--- src/rtl/issue_pkg.sv ---
// Shared types and opcode constants for the dual-issue pairing stage.
// Optional statistics counters are enabled in the top with ISSUE_STATS_EN.
package issue_pkg;

  // Opcodes that matter to register decode and memory-pair detection
  localparam logic [5:0] OP_RTYPE = 6'h00;
  localparam logic [5:0] OP_ADDI  = 6'h08;
  localparam logic [5:0] OP_ADDIU = 6'h09;
  localparam logic [5:0] OP_SLTI  = 6'h0A;
  localparam logic [5:0] OP_ANDI  = 6'h0C;
  localparam logic [5:0] OP_ORI   = 6'h0D;
  localparam logic [5:0] OP_LUI   = 6'h0F;
  localparam logic [5:0] OP_LW    = 6'h23;
  localparam logic [5:0] OP_SW    = 6'h2B;

  typedef enum logic {
    IDLE  = 1'b0,
    SPLIT = 1'b1
  } issue_state_t;

  typedef struct packed {
    logic [4:0] rs;
    logic [4:0] rt;
    logic [4:0] dest;
    logic       wen;
    logic       is_mem;
  } decoded_t;

  // True when the younger word cannot issue alongside the older one:
  // it reads or rewrites the older word's destination, or both touch memory.
  function automatic logic pair_conflict(decoded_t older, decoded_t younger);
    logic raw;
    logic waw;
    logic mem;
    raw = older.wen && ((younger.rs == older.dest) || (younger.rt == older.dest));
    waw = older.wen && younger.wen && (older.dest == younger.dest);
    mem = older.is_mem && younger.is_mem;
    return raw | waw | mem;
  endfunction

endpackage

--- src/rtl/issue_pair_if.sv ---
// Fetch-side and issue-side handshake bundle for issue_pair.
// master = surrounding pipeline (fetch + execute), slave = the issue stage.
interface issue_pair_if;

  logic        flush;
  logic        in_valid_1;
  logic        in_valid_2;
  logic [31:0] in_instr_1;
  logic [31:0] in_instr_2;
  logic        in_ready;
  logic        out_ready;
  logic        out_valid_1;
  logic        out_valid_2;
  logic [31:0] out_instr_1;
  logic [31:0] out_instr_2;
  logic [4:0]  readaddr1_1;
  logic [4:0]  readaddr2_1;
  logic [4:0]  readaddr1_2;
  logic [4:0]  readaddr2_2;
  logic [4:0]  dest_1;
  logic [4:0]  dest_2;
  logic        wen_1;
  logic        wen_2;

  modport master (
    output flush, in_valid_1, in_valid_2, in_instr_1, in_instr_2, out_ready,
    input  in_ready, out_valid_1, out_valid_2, out_instr_1, out_instr_2,
    input  readaddr1_1, readaddr2_1, readaddr1_2, readaddr2_2,
    input  dest_1, dest_2, wen_1, wen_2
  );

  modport slave (
    input  flush, in_valid_1, in_valid_2, in_instr_1, in_instr_2, out_ready,
    output in_ready, out_valid_1, out_valid_2, out_instr_1, out_instr_2,
    output readaddr1_1, readaddr2_1, readaddr1_2, readaddr2_2,
    output dest_1, dest_2, wen_1, wen_2
  );

endinterface

--- src/rtl/issue_decode.sv ---
// Combinational register-field extractor for one 32-bit instruction word.
module issue_decode
  import issue_pkg::*;
(
  input  logic [31:0] instr,
  output decoded_t    dec
);

  logic [5:0] opcode;
  logic       unused_low_bits;

  assign opcode = instr[31:26];
  // shamt/funct/immediate bits never influence register fields
  assign unused_low_bits = ^instr[10:0];

  // Pick source fields, destination and memory flag from the opcode
  always_comb begin
    logic has_write;
    dec        = '0;
    has_write  = 1'b0;
    dec.rs     = instr[25:21];
    dec.rt     = instr[20:16];
    case (opcode)
      OP_RTYPE: begin
        has_write = 1'b1;
        dec.dest  = instr[15:11];
      end
      OP_ADDI, OP_ADDIU, OP_SLTI, OP_ANDI, OP_ORI, OP_LUI, OP_LW: begin
        has_write = 1'b1;
        dec.dest  = instr[20:16];
      end
      default: begin
        has_write = 1'b0;
        dec.dest  = 5'd0;
      end
    endcase
    dec.wen    = has_write && (dec.dest != 5'd0);
    dec.is_mem = (opcode == OP_LW) || (opcode == OP_SW);
  end

endmodule

--- src/rtl/issue_pair.sv ---
// Dual-issue pairing stage: accepts up to two fetched words, splits
// intra-pair RAW/WAW/memory conflicts across two cycles, and registers
// the issue slots feeding the register file and execute stage.
// Define ISSUE_STATS_EN to add the pair_count/split_count counters.
module issue_pair
  import issue_pkg::*;
(
  input  logic         clk,
  input  logic         rst,
  issue_pair_if.slave  bus
`ifdef ISSUE_STATS_EN
  ,
  output logic [31:0]  pair_count,
  output logic [31:0]  split_count
`endif
);

  decoded_t     dec_1;
  decoded_t     dec_2;
  decoded_t     dec_hold;
  issue_state_t state;
  logic [31:0]  hold_instr;
  logic         split;
  logic         accept;

  issue_decode u_dec_1    (.instr(bus.in_instr_1), .dec(dec_1));
  issue_decode u_dec_2    (.instr(bus.in_instr_2), .dec(dec_2));
  issue_decode u_dec_hold (.instr(hold_instr),     .dec(dec_hold));

  assign split  = bus.in_valid_1 && bus.in_valid_2 && pair_conflict(dec_1, dec_2);
  assign accept = bus.in_valid_1 && bus.in_ready;

  // Fetch may advance only in IDLE, when downstream drains, and not while flushing
  always_comb begin
    bus.in_ready = (state == IDLE) && bus.out_ready && !bus.flush;
  end

  // Pairing FSM with registered issue slots and the split hold register
  always_ff @(posedge clk or posedge rst) begin
    if (rst) begin
      state           <= IDLE;
      hold_instr      <= '0;
      bus.out_valid_1 <= 1'b0;
      bus.out_valid_2 <= 1'b0;
      bus.out_instr_1 <= '0;
      bus.out_instr_2 <= '0;
      bus.readaddr1_1 <= '0;
      bus.readaddr2_1 <= '0;
      bus.readaddr1_2 <= '0;
      bus.readaddr2_2 <= '0;
      bus.dest_1      <= '0;
      bus.dest_2      <= '0;
      bus.wen_1       <= 1'b0;
      bus.wen_2       <= 1'b0;
    end else if (bus.flush) begin
      state           <= IDLE;
      hold_instr      <= '0;
      bus.out_valid_1 <= 1'b0;
      bus.out_valid_2 <= 1'b0;
    end else if (bus.out_ready) begin
      case (state)
        IDLE: begin
          if (accept) begin
            bus.out_valid_1 <= 1'b1;
            bus.out_instr_1 <= bus.in_instr_1;
            bus.readaddr1_1 <= dec_1.rs;
            bus.readaddr2_1 <= dec_1.rt;
            bus.dest_1      <= dec_1.dest;
            bus.wen_1       <= dec_1.wen;
            if (split) begin
              bus.out_valid_2 <= 1'b0;
              bus.out_instr_2 <= '0;
              bus.readaddr1_2 <= '0;
              bus.readaddr2_2 <= '0;
              bus.dest_2      <= '0;
              bus.wen_2       <= 1'b0;
              hold_instr      <= bus.in_instr_2;
              state           <= SPLIT;
            end else if (bus.in_valid_2) begin
              bus.out_valid_2 <= 1'b1;
              bus.out_instr_2 <= bus.in_instr_2;
              bus.readaddr1_2 <= dec_2.rs;
              bus.readaddr2_2 <= dec_2.rt;
              bus.dest_2      <= dec_2.dest;
              bus.wen_2       <= dec_2.wen;
            end else begin
              bus.out_valid_2 <= 1'b0;
              bus.out_instr_2 <= '0;
              bus.readaddr1_2 <= '0;
              bus.readaddr2_2 <= '0;
              bus.dest_2      <= '0;
              bus.wen_2       <= 1'b0;
            end
          end else begin
            bus.out_valid_1 <= 1'b0;
            bus.out_valid_2 <= 1'b0;
          end
        end
        SPLIT: begin
          bus.out_valid_1 <= 1'b1;
          bus.out_instr_1 <= hold_instr;
          bus.readaddr1_1 <= dec_hold.rs;
          bus.readaddr2_1 <= dec_hold.rt;
          bus.dest_1      <= dec_hold.dest;
          bus.wen_1       <= dec_hold.wen;
          bus.out_valid_2 <= 1'b0;
          bus.out_instr_2 <= '0;
          bus.readaddr1_2 <= '0;
          bus.readaddr2_2 <= '0;
          bus.dest_2      <= '0;
          bus.wen_2       <= 1'b0;
          hold_instr      <= '0;
          state           <= IDLE;
        end
        default: begin
          state <= IDLE;
        end
      endcase
    end
  end

`ifdef ISSUE_STATS_EN
  // Count dual-slot issues and split decisions; survive flush, clear on reset
  always_ff @(posedge clk or posedge rst) begin
    if (rst) begin
      pair_count  <= '0;
      split_count <= '0;
    end else begin
      if (accept && !split && bus.in_valid_2) begin
        pair_count <= pair_count + 32'd1;
      end
      if (accept && split) begin
        split_count <= split_count + 32'd1;
      end
    end
  end
`endif

endmodule
--- src/flat_wrapper.sv ---
// flat-port wrapper written by rule: the top's interface ports become plain ports
module issue_pair_flat import issue_pkg::*;
  (clk, rst, bus_flush, bus_in_valid_1, bus_in_valid_2, bus_in_instr_1, bus_in_instr_2, bus_out_ready, bus_in_ready, bus_out_valid_1, bus_out_valid_2, bus_out_instr_1, bus_out_instr_2, bus_readaddr1_1, bus_readaddr2_1, bus_readaddr1_2, bus_readaddr2_2, bus_dest_1, bus_dest_2, bus_wen_1, bus_wen_2);
  issue_pair_if bus_i ();
  input  logic clk;
  input  logic rst;
  input wire logic [$bits(bus_i.flush)-1:0] bus_flush;
  input wire logic [$bits(bus_i.in_valid_1)-1:0] bus_in_valid_1;
  input wire logic [$bits(bus_i.in_valid_2)-1:0] bus_in_valid_2;
  input wire logic [$bits(bus_i.in_instr_1)-1:0] bus_in_instr_1;
  input wire logic [$bits(bus_i.in_instr_2)-1:0] bus_in_instr_2;
  input wire logic [$bits(bus_i.out_ready)-1:0] bus_out_ready;
  output wire logic [$bits(bus_i.in_ready)-1:0] bus_in_ready;
  output wire logic [$bits(bus_i.out_valid_1)-1:0] bus_out_valid_1;
  output wire logic [$bits(bus_i.out_valid_2)-1:0] bus_out_valid_2;
  output wire logic [$bits(bus_i.out_instr_1)-1:0] bus_out_instr_1;
  output wire logic [$bits(bus_i.out_instr_2)-1:0] bus_out_instr_2;
  output wire logic [$bits(bus_i.readaddr1_1)-1:0] bus_readaddr1_1;
  output wire logic [$bits(bus_i.readaddr2_1)-1:0] bus_readaddr2_1;
  output wire logic [$bits(bus_i.readaddr1_2)-1:0] bus_readaddr1_2;
  output wire logic [$bits(bus_i.readaddr2_2)-1:0] bus_readaddr2_2;
  output wire logic [$bits(bus_i.dest_1)-1:0] bus_dest_1;
  output wire logic [$bits(bus_i.dest_2)-1:0] bus_dest_2;
  output wire logic [$bits(bus_i.wen_1)-1:0] bus_wen_1;
  output wire logic [$bits(bus_i.wen_2)-1:0] bus_wen_2;
  assign bus_i.flush = bus_flush;
  assign bus_i.in_valid_1 = bus_in_valid_1;
  assign bus_i.in_valid_2 = bus_in_valid_2;
  assign bus_i.in_instr_1 = bus_in_instr_1;
  assign bus_i.in_instr_2 = bus_in_instr_2;
  assign bus_i.out_ready = bus_out_ready;
  assign bus_in_ready = bus_i.in_ready;
  assign bus_out_valid_1 = bus_i.out_valid_1;
  assign bus_out_valid_2 = bus_i.out_valid_2;
  assign bus_out_instr_1 = bus_i.out_instr_1;
  assign bus_out_instr_2 = bus_i.out_instr_2;
  assign bus_readaddr1_1 = bus_i.readaddr1_1;
  assign bus_readaddr2_1 = bus_i.readaddr2_1;
  assign bus_readaddr1_2 = bus_i.readaddr1_2;
  assign bus_readaddr2_2 = bus_i.readaddr2_2;
  assign bus_dest_1 = bus_i.dest_1;
  assign bus_dest_2 = bus_i.dest_2;
  assign bus_wen_1 = bus_i.wen_1;
  assign bus_wen_2 = bus_i.wen_2;
  issue_pair u_core (.clk(clk), .rst(rst), .bus(bus_i));
endmodule
--- config.mk ---
export PLATFORM = asap7
export DESIGN_NAME = issue_pair_flat
export DESIGN_NICKNAME = d
export VERILOG_FILES = /design/src/rtl/issue_pkg.sv /design/src/rtl/issue_pair_if.sv /design/src/rtl/issue_decode.sv /design/src/rtl/issue_pair.sv /design/src/flat_wrapper.sv
export SDC_FILE = /design/constraint.sdc
export NUM_CORES = 1
export LEC_CHECK = 0
export ABC_CLOCK_PERIOD_IN_PS = 270
export BUFFER_PORTS_ARGS = -buffer_cell BUFx2_ASAP7_75t_R
export CAP_MARGIN = 20
export CORE_MARGIN = 1.5
export CORE_UTILIZATION = 50
export CORNER = BC
export CTS_CLUSTER_SIZE = 28
export DETAILED_ROUTE_END_ITERATION = 8
export GPL_TIMING_DRIVEN = 0
export PLACE_DENSITY = 0.79
export SLEW_MARGIN = 10
export SYNTH_ARGS = -nofsm -noshare
export SYNTH_HDL_FRONTEND = slang
export SYNTH_SLANG_ARGS = --single-unit
--- constraint.sdc ---
# times in ps, capacitances in fF
create_clock -name clk -period 270 [get_ports clk]
set_input_delay 40.5 -clock clk [delete_from_list [all_inputs] [get_ports clk]]
set_output_delay 40.5 -clock clk [all_outputs]
set_load 0.5 [all_outputs]
Word-level counts from Yosys, hierarchy flattened
Cells that the tools add are included.

Bitwise gates (word level): 4. Mux-type cells: 56. Equal/unequal tests: 29. Reductions and logical operators: 31.

Operators by type and width (count): 32-bit two-way mux (8); 32-bit one-hot mux with 2 select lines (3); 6-bit by 4-bit equality test with 1-bit output (second input constant) (18); 5-bit one-hot mux with 2 select lines (9); 5-bit two-way mux (12); 6-bit equality test (second input constant) (5); 8-bit OR reduction (3); 7-bit OR reduction (3); 1-bit two-way mux (19); 6-bit logical NOT (3); 5-bit equality test (3); 5-bit nonzero test (3); 1-bit logical AND (12); 1-bit one-hot mux with 2 select lines (5); 3-bit by 2-bit inequality test with 1-bit output (second input constant) (2); 3-bit AND reduction (2); 1-bit logical OR (3); 2-bit by 1-bit inequality test with 1-bit output (second input constant) (1); 1-bit NOT (2); 1-bit bitwise OR (2); 2-bit nonzero test (1); 1-bit logical NOT (1).

Flip-flop bits (word level): 131.

Depth between registers and ports, before layout
Gate-level depths: netlist of the first run.

Word-level depth: 15. Depth in mapped cells: 13. Mapped depth without buffers: 9.

Modules after synthesis
Synthesis of the first run repeated with hierarchy kept, for this count alone.

Cells, all modules: 686. Area, all modules: 98.211 µm².

Modules (own cells, without submodules): issue_pair (area each 89.507 µm², cells an instance 590, times used 1); issue_decode (area each 2.901 µm², cells an instance 32, times used 3).

Least setup slack after synthesis of the first run
No wires, ideal clock.

Path kind: in2reg. From: input port bus_in_instr_1[31]. To: register u_core.hold_instr[23]. Path slack: -23.3 ps. Data arrival time: 278.4 ps. Required time: 255.1 ps. Stages: 13. Library setup time: 14.9 ps. Path buffers: 4. Path through: BUFx3 > NAND3x2 > OR2x2 > BUFx6f > AO21x2 > AND3x4 > XNOR2x2 > AND3x1 > AOI211x1 > BUFx6f > OAI21x1 > BUFx3 > AO32x1.

Word-level cells in the longest chain between the ends: 12.

RTL lines: start: declaration (line flat_wrapper.sv:10) `input wire logic [$bits(bus_i.in_instr_1)-1:0] bus_in_instr_1;`; 6-bit equality test / 6-bit by 4-bit equality test with 1-bit output (equally long branches) (line issue_decode.sv:23, issue_decode.sv:38); 7-bit OR reduction (line issue_decode.sv:23) `case (opcode)`; 5-bit one-hot mux with 2 select lines (line issue_decode.sv:23); 5-bit nonzero test (line issue_decode.sv:37) `dec.wen = has_write && (dec.dest != 5'd0);`; 1-bit logical AND (line issue_decode.sv:37); 1-bit logical AND (2 in a row) (line issue_pkg.sv:36) `waw = older.wen && younger.wen && (older.dest == younger.dest);`; 1-bit bitwise OR (line issue_pkg.sv:38) `return raw | waw | mem;`; 1-bit bitwise OR (*) (line issue_pkg.sv:38); 1-bit logical AND (*) (line issue_pair.sv:30) `assign split = bus.in_valid_1 && bus.in_valid_2 && pair_conflict(dec_1, dec_2);`; 3-bit by 2-bit inequality test with 1-bit output (no source line) (*); 3-bit AND reduction (no source line) (*); end signal: assignment (line issue_pair.sv:77) `hold_instr <= bus.in_instr_2;`; end: declaration (line issue_pair.sv:22) `logic [31:0] hold_instr;`.

Every way passes the cells marked *; elsewhere a longest branch is shown, timed or not. A chain may end at the register's enable or synchronous reset.

Worst setup path after layout of the first run
From: input port bus_in_instr_1[27]. To: register u_core.hold_instr[31].

Same word-level chain as after synthesis.

==> results of run 1 <==
-- state kept, by name (all words and copies together), names as in the netlist, 4 cells and up --
signal	count
u_core.bus.readaddr2_1	4
u_core.bus.dest_1	5
u_core.hold_instr	32
u_core.bus.readaddr1_2	4
u_core.bus.dest_2	5
u_core.bus.readaddr1_1	4
u_core.bus.out_instr_2	24
u_core.bus.readaddr2_2	4
u_core.bus.out_instr_1	24
-- final timing paths --
path | start | endpoint | slack, ps | depth (start not counted)
min in group asynchronous | rst | u_core.bus.out_instr_1[2] | 10 | 3
min reg2reg | u_core.bus.out_valid_2 | u_core.bus.out_valid_2 | 40 | 1
max reg2reg | u_core.state | u_core.hold_instr[16] | 10 | 8
min | bus_in_instr_2[9] | u_core.hold_instr[9] | 2 | 2
max in group asynchronous | rst | u_core.bus.dest_2[0] | 168 | 5
max | bus_in_instr_1[27] | u_core.hold_instr[31] | 2 | 11
-- cells in the final DEF (no fill, tap or decap), drive strengths merged, types with 7 or more instances in the layout --
master,count
BUF,250
INV,133
DFFASRHQN,111
TIEHI,111
AO32,66
NAND2,47
AOI21,35
OA211,34
AO21,26
AND3,16
OR2,15
AND2,15
OR3,12
AO221,10
OA21,7
AOI211,7
-- worst max-delay path, delay by kind of cell --
kind	cells	cell delay, ps
simple gates	4	109
buf+inv	3	60
compound gates	4	90
-- layer usage --
layer	wire, um	up-vias	global-route usage [%]
M7	0	-	0
M6	0	0	0
M5	145	4	4.46
M4	313	133	2.62
M3	1150	697	20.3
M2	800	4141	23.3
M1	-	2746	-
-- stage by stage --
step                setup slack, ps  total power (W)  utilization (%)
floorplan                     -18.9         0.000982                -
global placement              -57.1          0.00115             61.7
detailed placement            -57.8          0.00116             62.1
CTS                            5.65          0.00151             63.3
global route                  0.854          0.00157             63.6
finish                         1.85          0.00152             63.6
-- logic make-up (layout without fill, tap and decap cells) --
| family | count (synthesis) | count (layout) | synth area share (%) |
|---|---|---|---|
| AOI/OAI and AO/OA | 214 | 214 | 28.0 |
| xor gates and xnor gates | 10 | 10 | 1.77 |
| buffers and inverters | 194 | 384 | 11.5 |
| DFF | 111 | 111 | 45.3 |
| other | 1 | 111 | 0.0471 |
| and+or+nand+nor | 126 | 126 | 13.4 |
-- area by class of cell --
class	instances	area share [%]
inverters	131	4.93
multi-input cells	350	34.5
clock buffers	13	1.40
well taps	100	2.49
tie cells	111	4.15
clock inverters	3	0.399
plain buffers	63	4.78
flip-flops and latches	111	36.0
repair buffers	174	11.4
-- report_power, final --
group | switching [W] | internal (W)
registers | 0.0000641 | 0.000596
logic | 0.000235 | 0.000254
clock network | 0.000208 | 0.000159
-- repair_timing --
item                                   in CTS  in global routing
setup endpoints to repair                   9                 11
gates resized for setup                     1                  0
hold buffers                                1                  1
pin swaps                                   0                  2
endpoints found under the hold margin       1                  2
setup buffers                               1                  6
gates cloned                                0                  0
==> flow_metrics.tcl, run 1 <==
set metrics [dict create \
    status "complete, no violations" \
    drt_iter0_drc 226 \
    cts_tree "done" \
    cts-root-buf "BUFx4" \
    ant_nets 0 \
    holdCritPathClass "in2reg" \
    critical_path_required_ps 307 \
    slew_headroom_pct 67.5 \
    cp-end-kind "flop" \
    die_area_um2 277 \
    die_h_um 16.6 \
    rsz0062_at_grt "false" \
    finalSetupViolations 0 \
    core_area_um2 184 \
    synth.most_common_cell "INVx1" \
    pwr_density_cell_nw_per_um2 13000 \
    synthArstFlopShare_pct 100 \
    max-cap-violations 0 \
    crit_type "in2reg" \
    netlist_area_um2 92.9 \
    slowest_delay_ps 46 \
    regArea_um2 42.1 \
    synth_area_per_cell_um2 0.142 \
    grt_pass1_wl_um 3660 \
    wirelength_um 2410 \
    synthTopCellsByArea "DFFASRHQNx1 (45%), AO32x1 (8.3%), INVx1 (6.2%)" \
    slew_viol_final 0 \
    initial_core_util_pct 50.6 \
    place_congestion 0.569 \
    dp_hpwl_um 1940 \
    yosysTopAreaCellShare_pct 45.3 \
    dp.cells 1031 \
    numCtsBuffers 9 \
    startpoint_type "input pin" \
    drc 0 \
    num_rows 50 \
    slowest_stage "AND5x1" \
    clk_pin_slew_ps 23 \
    ys_seq_area_share_pct 45.3 \
    finalSetupTns_ps 0 \
    grt_max_degree 40 \
    wl_per_cell_um 2.28 \
    fillers 1029 \
    finalCritPeriodShare_pct 99.3 \
    drt_pre_antenna_iters 4 \
    diodes 0 \
    synth_top_flop_cell "DFFASRHQNx1" \
    yosys-top-cells-count "INVx1 (131), DFFASRHQNx1 (111), AO32x1 (66)" \
    final_hold_viol_count 0 \
    io_pins 169 \
    multi_input_area_um2 40.3 \
    grt_overflow_total 0 \
    cts_max_level 3 \
    postPlaceCellArea_um2 114 \
    netlist_instances 656 \
    ys.warnings.count 1 \
    grt_pass1_vias 6723 \
    path_cells "BUFx2, NAND3x2, OR2x2, BUFx6f, AO21x1, AND3x4, AND5x1, AO22x1, BUFx2, AO221x1, AO21x1" \
    cp.arrival_ps 305 \
    nets 1021 \
    grt.total_usage_pct 10.3 \
    clk_path_buf_depth 2 \
    leakagePower_nw 59.8 \
    peakVddDrop_uv 3890 \
    io_buffers 163 \
    synth_cell_type_count 42 \
    clk_latency_ps 51 \
    yosysTopAreaCell "DFFASRHQNx1" \
    fin_skew_ps 3.73 \
    worstMarginPinSlew_ps 104 \
    min_period_ps 268 \
    fin_area_um2 117 \
    fmax_ghz 3.73 \
    synth_seq_cells 111 \
    crit_fanout 10 \
    cts.sinks 111 \
    die_w_um 16.6 \
    via_per_inst 7.31 \
    drive_gt1_share_pct 37.4 \
    fin_hold_ws_ps 2.13 \
    vias 7721 \
    layout.cells.non_filler 1056 \
    syn_to_final_growth_pct 25.8 \
]
Note: power is estimated with default switching activity, not from simulation.
==> run 2, diff against run 1 <==
--- a/config.mk
+++ b/config.mk
@@ -9,12 +9,12 @@
 export BUFFER_PORTS_ARGS = -buffer_cell BUFx2_ASAP7_75t_R
 export CAP_MARGIN = 20
 export CORE_MARGIN = 1.5
-export CORE_UTILIZATION = 50
+export CORE_UTILIZATION = 42
 export CORNER = BC
 export CTS_CLUSTER_SIZE = 28
 export DETAILED_ROUTE_END_ITERATION = 8
 export GPL_TIMING_DRIVEN = 0
-export PLACE_DENSITY = 0.79
+export PLACE_DENSITY = 0.68
 export SLEW_MARGIN = 10
 export SYNTH_ARGS = -nofsm -noshare
 export SYNTH_HDL_FRONTEND = slang
==> flow_metrics.tcl, run 2 (same netlist as run 1, synthesis figures left out) <==
set metrics [dict create \
    io_buffers 163 \
    startpoint_type "input pin" \
    via_per_inst 7.05 \
    pwr_density_cell_nw_per_um2 12800 \
    rsz0062_at_grt "false" \
    peakVddDrop_uv 3320 \
    drc 0 \
    clk_pin_slew_ps 22 \
    finalSetupViolations 0 \
    min-delay-start "bus_in_instr_2[9]" \
    grt_overflow_total 0 \
    drt_pre_antenna_iters 4 \
    io_pins 169 \
    die_h_um 17.9 \
    syn_to_final_growth_pct 25.5 \
    cts_max_level 3 \
    grt_max_degree 41 \
    ant_nets 0 \
    drt_iter0_drc 253 \
    crit_start "bus_in_instr_1[27]" \
    clk_latency_ps 52 \
    status "complete, no violations" \
    numCtsBuffers 9 \
    slew_viol_final 0 \
    wl_per_cell_um 2.33 \
    clk_path_buf_depth 2 \
    wirelength_um 2470 \
    regMostFlops "u_core.hold_instr" \
    r2r_start "u_core.state" \
    grt.total_usage_pct 9.21 \
    drive_gt1_share_pct 37.4 \
    holdCritPathClass "in2reg" \
    die_area_um2 319 \
    cp.arrival_ps 304 \
    layout_common_cells "BUFx2 (219), INVx1 (130), DFFASRHQNx1 (111), TIEHIx1 (111), AO32x1 (66)" \
    crit_type "in2reg" \
    initial_core_util_pct 42.9 \
    slew_headroom_pct 71.9 \
    grt_pass1_vias 6772 \
    place_congestion 0.575 \
    fin_skew_ps 3.68 \
    leakagePower_nw 59.3 \
    critical_path_required_ps 307 \
    min_period_ps 266 \
    cts-root-buf "BUFx4" \
    num_rows 54 \
    fin_ws_ps 3.85 \
    dp_hpwl_um 2020 \
    max-cap-violations 0 \
    fin_area_um2 117 \
    grt_pass1_wl_um 3740 \
    finalCritPeriodShare_pct 98.6 \
    crit_fanout 10 \
    place_ws_ps -59.2 \
    cts_tree "done" \
    postPlaceCellArea_um2 114 \
    vias 7499 \
    nets 1020 \
    ff2ff_setup_slack_ps 11 \
    largest_reg_flops 32 \
    cts.sinks 111 \
    cp-end-kind "flop" \
    core_area_um2 217 \
    worstMarginPinSlew_ps 90.0 \
    final_hold_viol_count 0 \
    diodes 0 \
    final_common_cell "BUFx2" \
    die_w_um 17.9 \
    fmax_ghz 3.76 \
    largest_registers "u_core.hold_instr x32, u_core.bus.out_instr_1 x24, u_core.bus.out_instr_2 x24" \
]
-- run 2: area by class of cell --
class	instances	area, um^2
Clock buffer	12	1.40
Timing Repair Buffer	173	13.2
Buffer	63	5.58
Inverter	131	5.76
Tie cell	111	4.86
Sequential cell	111	42.1
Multi-Input combinational cell	350	40.3
Tap cell	108	3.15
Fill cell	1243	99.9
Clock inverter	4	0.321
-- run 2: worst paths after layout --
kind                                             endpoint  depth (start not counted)
worst max-delay path                u_core.hold_instr[31]                         11
worst min register to register     u_core.bus.out_valid_1                          1
worst min-delay path                 u_core.hold_instr[9]                          2
min in group asynchronous       u_core.bus.out_instr_1[4]                          3
worst max register to register       u_core.hold_instr[5]                          8
max in group asynchronous       u_core.bus.readaddr1_2[3]                          5
-- run 2: critical path, cell delays in order --
cell	delay, ps
BUFx2	18
NAND3x2	19
OR2x2	19
BUFx6f	14
AO21x1	19
AND3x4	24
AND5x1	46
AO22x1	32
BUFx2	27
AO221x1	26
AO21x1	13
-- run 2: where the power goes --
part	switching, W	leakage (nW)	internal (W)	total, W
registers	0.0000630	12.2	0.000596	0.000659
clock network	0.000207	1.34	0.000136	0.000343
logic	0.000234	45.8	0.000253	0.000487
total	0.000505	59.3	0.000985	0.00149
-- run 2: per-stage QoR --
stage	hold slack [ps]	util [%]	std cells	setup TNS, ps	power, W
CTS	0.425	53.7	1058	0	0.00149
finish	3.18	53.9	1063	0	0.00149
global route	0.235	53.9	1063	0	0.00154
global placement	38.3	52.5	1037	-7233	0.00115
floorplan	36.9	-	766	-272	0.000982
detailed placement	38.5	52.8	1039	-2608	0.00116
-- run 2: metal layers --
| layer | up-vias | global-route usage [%] | wire length (um) |
|---|---|---|---|
| M1 | 2745 | - | - |
| M4 | 128 | 2.84 | 264 |
| M2 | 4068 | 21.3 | 923 |
| M5 | 0 | 4.11 | 162 |
| M7 | - | 0 | 0 |
| M3 | 558 | 17.2 | 1120 |
| M6 | 0 | 0 | 0 |
-- run 2: timing repair --
action,CTS,global route
setup buffers,1,3
setup endpoints to repair,9,7
hold buffers,2,2
cloned,0,0
resized for setup,1,0
endpoints found under the hold margin,4,2
pin swaps,0,2
==> run 3, diff against run 2 <==
--- a/config.mk
+++ b/config.mk
@@ -14,7 +14,7 @@
 export CTS_CLUSTER_SIZE = 28
 export DETAILED_ROUTE_END_ITERATION = 8
 export GPL_TIMING_DRIVEN = 0
-export PLACE_DENSITY = 0.68
+export PLACE_DENSITY_LB_ADDON = 0.15
 export SLEW_MARGIN = 10
 export SYNTH_ARGS = -nofsm -noshare
 export SYNTH_HDL_FRONTEND = slang
==> flow_metrics.tcl, run 3 (same netlist as run 1, synthesis figures left out) <==
set metrics [dict create \
    layout_common_cells "BUFx2 (224), INVx1 (130), DFFASRHQNx1 (111), TIEHIx1 (111), AO32x1 (66)" \
    final_common_cell "BUFx2" \
    crit_start "bus_in_instr_1[27]" \
    cts_tree "done" \
    r2r_cells 8 \
    grt.total_usage_pct 9.37 \
    leakagePower_nw 60.4 \
    wirelength_um 2550 \
    initial_core_util_pct 42.9 \
    wl_m4_um 281 \
    nets 1029 \
    hold_end "u_core.hold_instr[7]" \
    crit_type "in2reg" \
    largest_registers "u_core.hold_instr x32, u_core.bus.out_instr_1 x24, u_core.bus.out_instr_2 x24" \
    clk_path_buf_depth 2 \
    grt_pass1_wl_um 3810 \
    ant_nets 0 \
    wl_m3_um 1130 \
    num_rows 54 \
    r2r_start "u_core.state" \
    dp_hpwl_um 2030 \
    rsz0062_at_grt "false" \
    core_area_um2 217 \
    p_total_w 0.00156 \
    clk_latency_ps 52 \
    worstReg2RegEnd "u_core.hold_instr[5]" \
    grt_max_degree 44 \
    wl_per_cell_um 2.38 \
    largest_reg_flops 32 \
    worstMarginPinSlew_ps 75.3 \
    status "complete, no violations" \
    slew_viol_final 0 \
    final_hold_viol_count 0 \
    drive_gt1_share_pct 38.0 \
    drc 0 \
    finalSetupViolations 0 \
    grt_overflow_total 0 \
    fin_skew_ps 4.09 \
    slew_headroom_pct 76.5 \
    vias 7725 \
    drt-m2-wl_um 979 \
    min-delay-start "bus_in_instr_2[7]" \
    peakVddDrop_uv 3470 \
    syn_to_final_growth_pct 27.0 \
    cp.arrival_ps 306 \
    startpoint_type "input pin" \
    die_h_um 17.9 \
    finalCritPeriodShare_pct 99.3 \
    regMostFlops "u_core.hold_instr" \
    die_w_um 17.9 \
    ff2ff_setup_slack_ps 7 \
    holdCritPathClass "in2reg" \
    grt_pass1_vias 6795 \
    drt_pre_antenna_iters 3 \
    pwr_density_cell_nw_per_um2 13200 \
    die_area_um2 319 \
    crit_fanout 10 \
    io_buffers 163 \
    via_per_inst 7.21 \
    max-cap-violations 0 \
    cts.sinks 111 \
    io_pins 169 \
    drt_iter0_drc 190 \
    min_period_ps 268 \
    cp-end-kind "flop" \
    min_path_cells 2 \
    cts_max_level 3 \
    postPlaceCellArea_um2 114 \
    diodes 0 \
    clk_pin_slew_ps 24 \
    place_congestion 0.573 \
    fmax_ghz 3.73 \
    cts-root-buf "BUFx4" \
    numCtsBuffers 9 \
    critical_path_required_ps 308 \
    fin_area_um2 118 \
]
## run 3: changes by cell type in the layout (fill, tap and decap cells not counted)
cell,change
BUFx12,+2
BUFx3,+3
INVx5,+1
BUFx2,+5
CKINVDCx6p67,+1
INVx3,-3
## run 3: timing repair
action | CTS | global route
pin swaps | 0 | 2
resized for setup | 1 | 0
setup endpoints to repair | 9 | 9
hold buffers | 2 | 8
hold endpoints to repair | 9 | 8
setup buffers | 1 | 6
## run 3: cell type report
| type | instances | area, um^2 |
|---|---|---|
| plain buffers | 63 | 5.58 |
| clock buffers | 13 | 1.79 |
| clock inverters | 3 | 0.554 |
| fillers | 1254 | 98.5 |
| inverters | 131 | 5.76 |
| multi-input cells | 350 | 40.3 |
| flip-flops and latches | 111 | 42.1 |
| well taps | 108 | 3.15 |
| tie cells | 111 | 4.86 |
| repair buffers | 182 | 13.9 |
## run 3: through the flow
| stage | TNS (ps) | std cells | hold slack, ps | utilization (%) | setup WS (ps) |
|---|---|---|---|---|---|
| floorplan | -272 | 766 | 36.9 | - | -18.9 |
| global placement | -7775 | 1037 | 38.3 | 52.5 | -58.8 |
| detailed placement | -2687 | 1039 | 38.8 | 52.8 | -60.1 |
| CTS | 0 | 1058 | 0.102 | 54.0 | 5.10 |
| global route | 0 | 1072 | 0.0115 | 54.5 | 2.20 |
| finish | 0 | 1072 | 2.54 | 54.5 | 1.91 |
## run 3: how the worst max path moves through the flow
| stage | endpoint | depth (start not counted) |
|---|---|---|
| 2_1_floorplan | u_core.hold_instr[23] | 13 |
| 3_3_place_gp | u_core.hold_instr[23] | 12 |
| 3_5_place_dp | u_core.hold_instr[23] | 12 |
| 4_1_cts | u_core.hold_instr[20] | 12 |
| 5_1_grt | u_core.hold_instr[17] | 8 |
| 6_report | u_core.hold_instr[31] | 11 |
## run 3: power by group
| group | switching [W] | internal, W | total, W |
|---|---|---|---|
| clock network | 0.000223 | 0.000183 | 0.000406 |
| registers | 0.0000635 | 0.000596 | 0.000660 |
| logic | 0.000236 | 0.000256 | 0.000492 |
| total | 0.000522 | 0.00104 | 0.00156 |
## run 3: metal layers
layer  vias up  share of wire (%)  GRT usage, %
M1        2761                  -             -
M2        4244                 38          22.2
M3         596                 44          17.0
M4         124                 11          3.09
M5           0                6.0          3.99
M6           0                  0             0
M7           -                  0             0
## run 3: worst max-delay path: stages
cell and delay, ps:
BUFx2 18, NAND3x2 19, OR2x2 19, BUFx6f 14
AO21x1 19, AND3x4 24, AND5x1 46, AO22x1 31
BUFx2 27, AO221x1 27, AO21x1 13
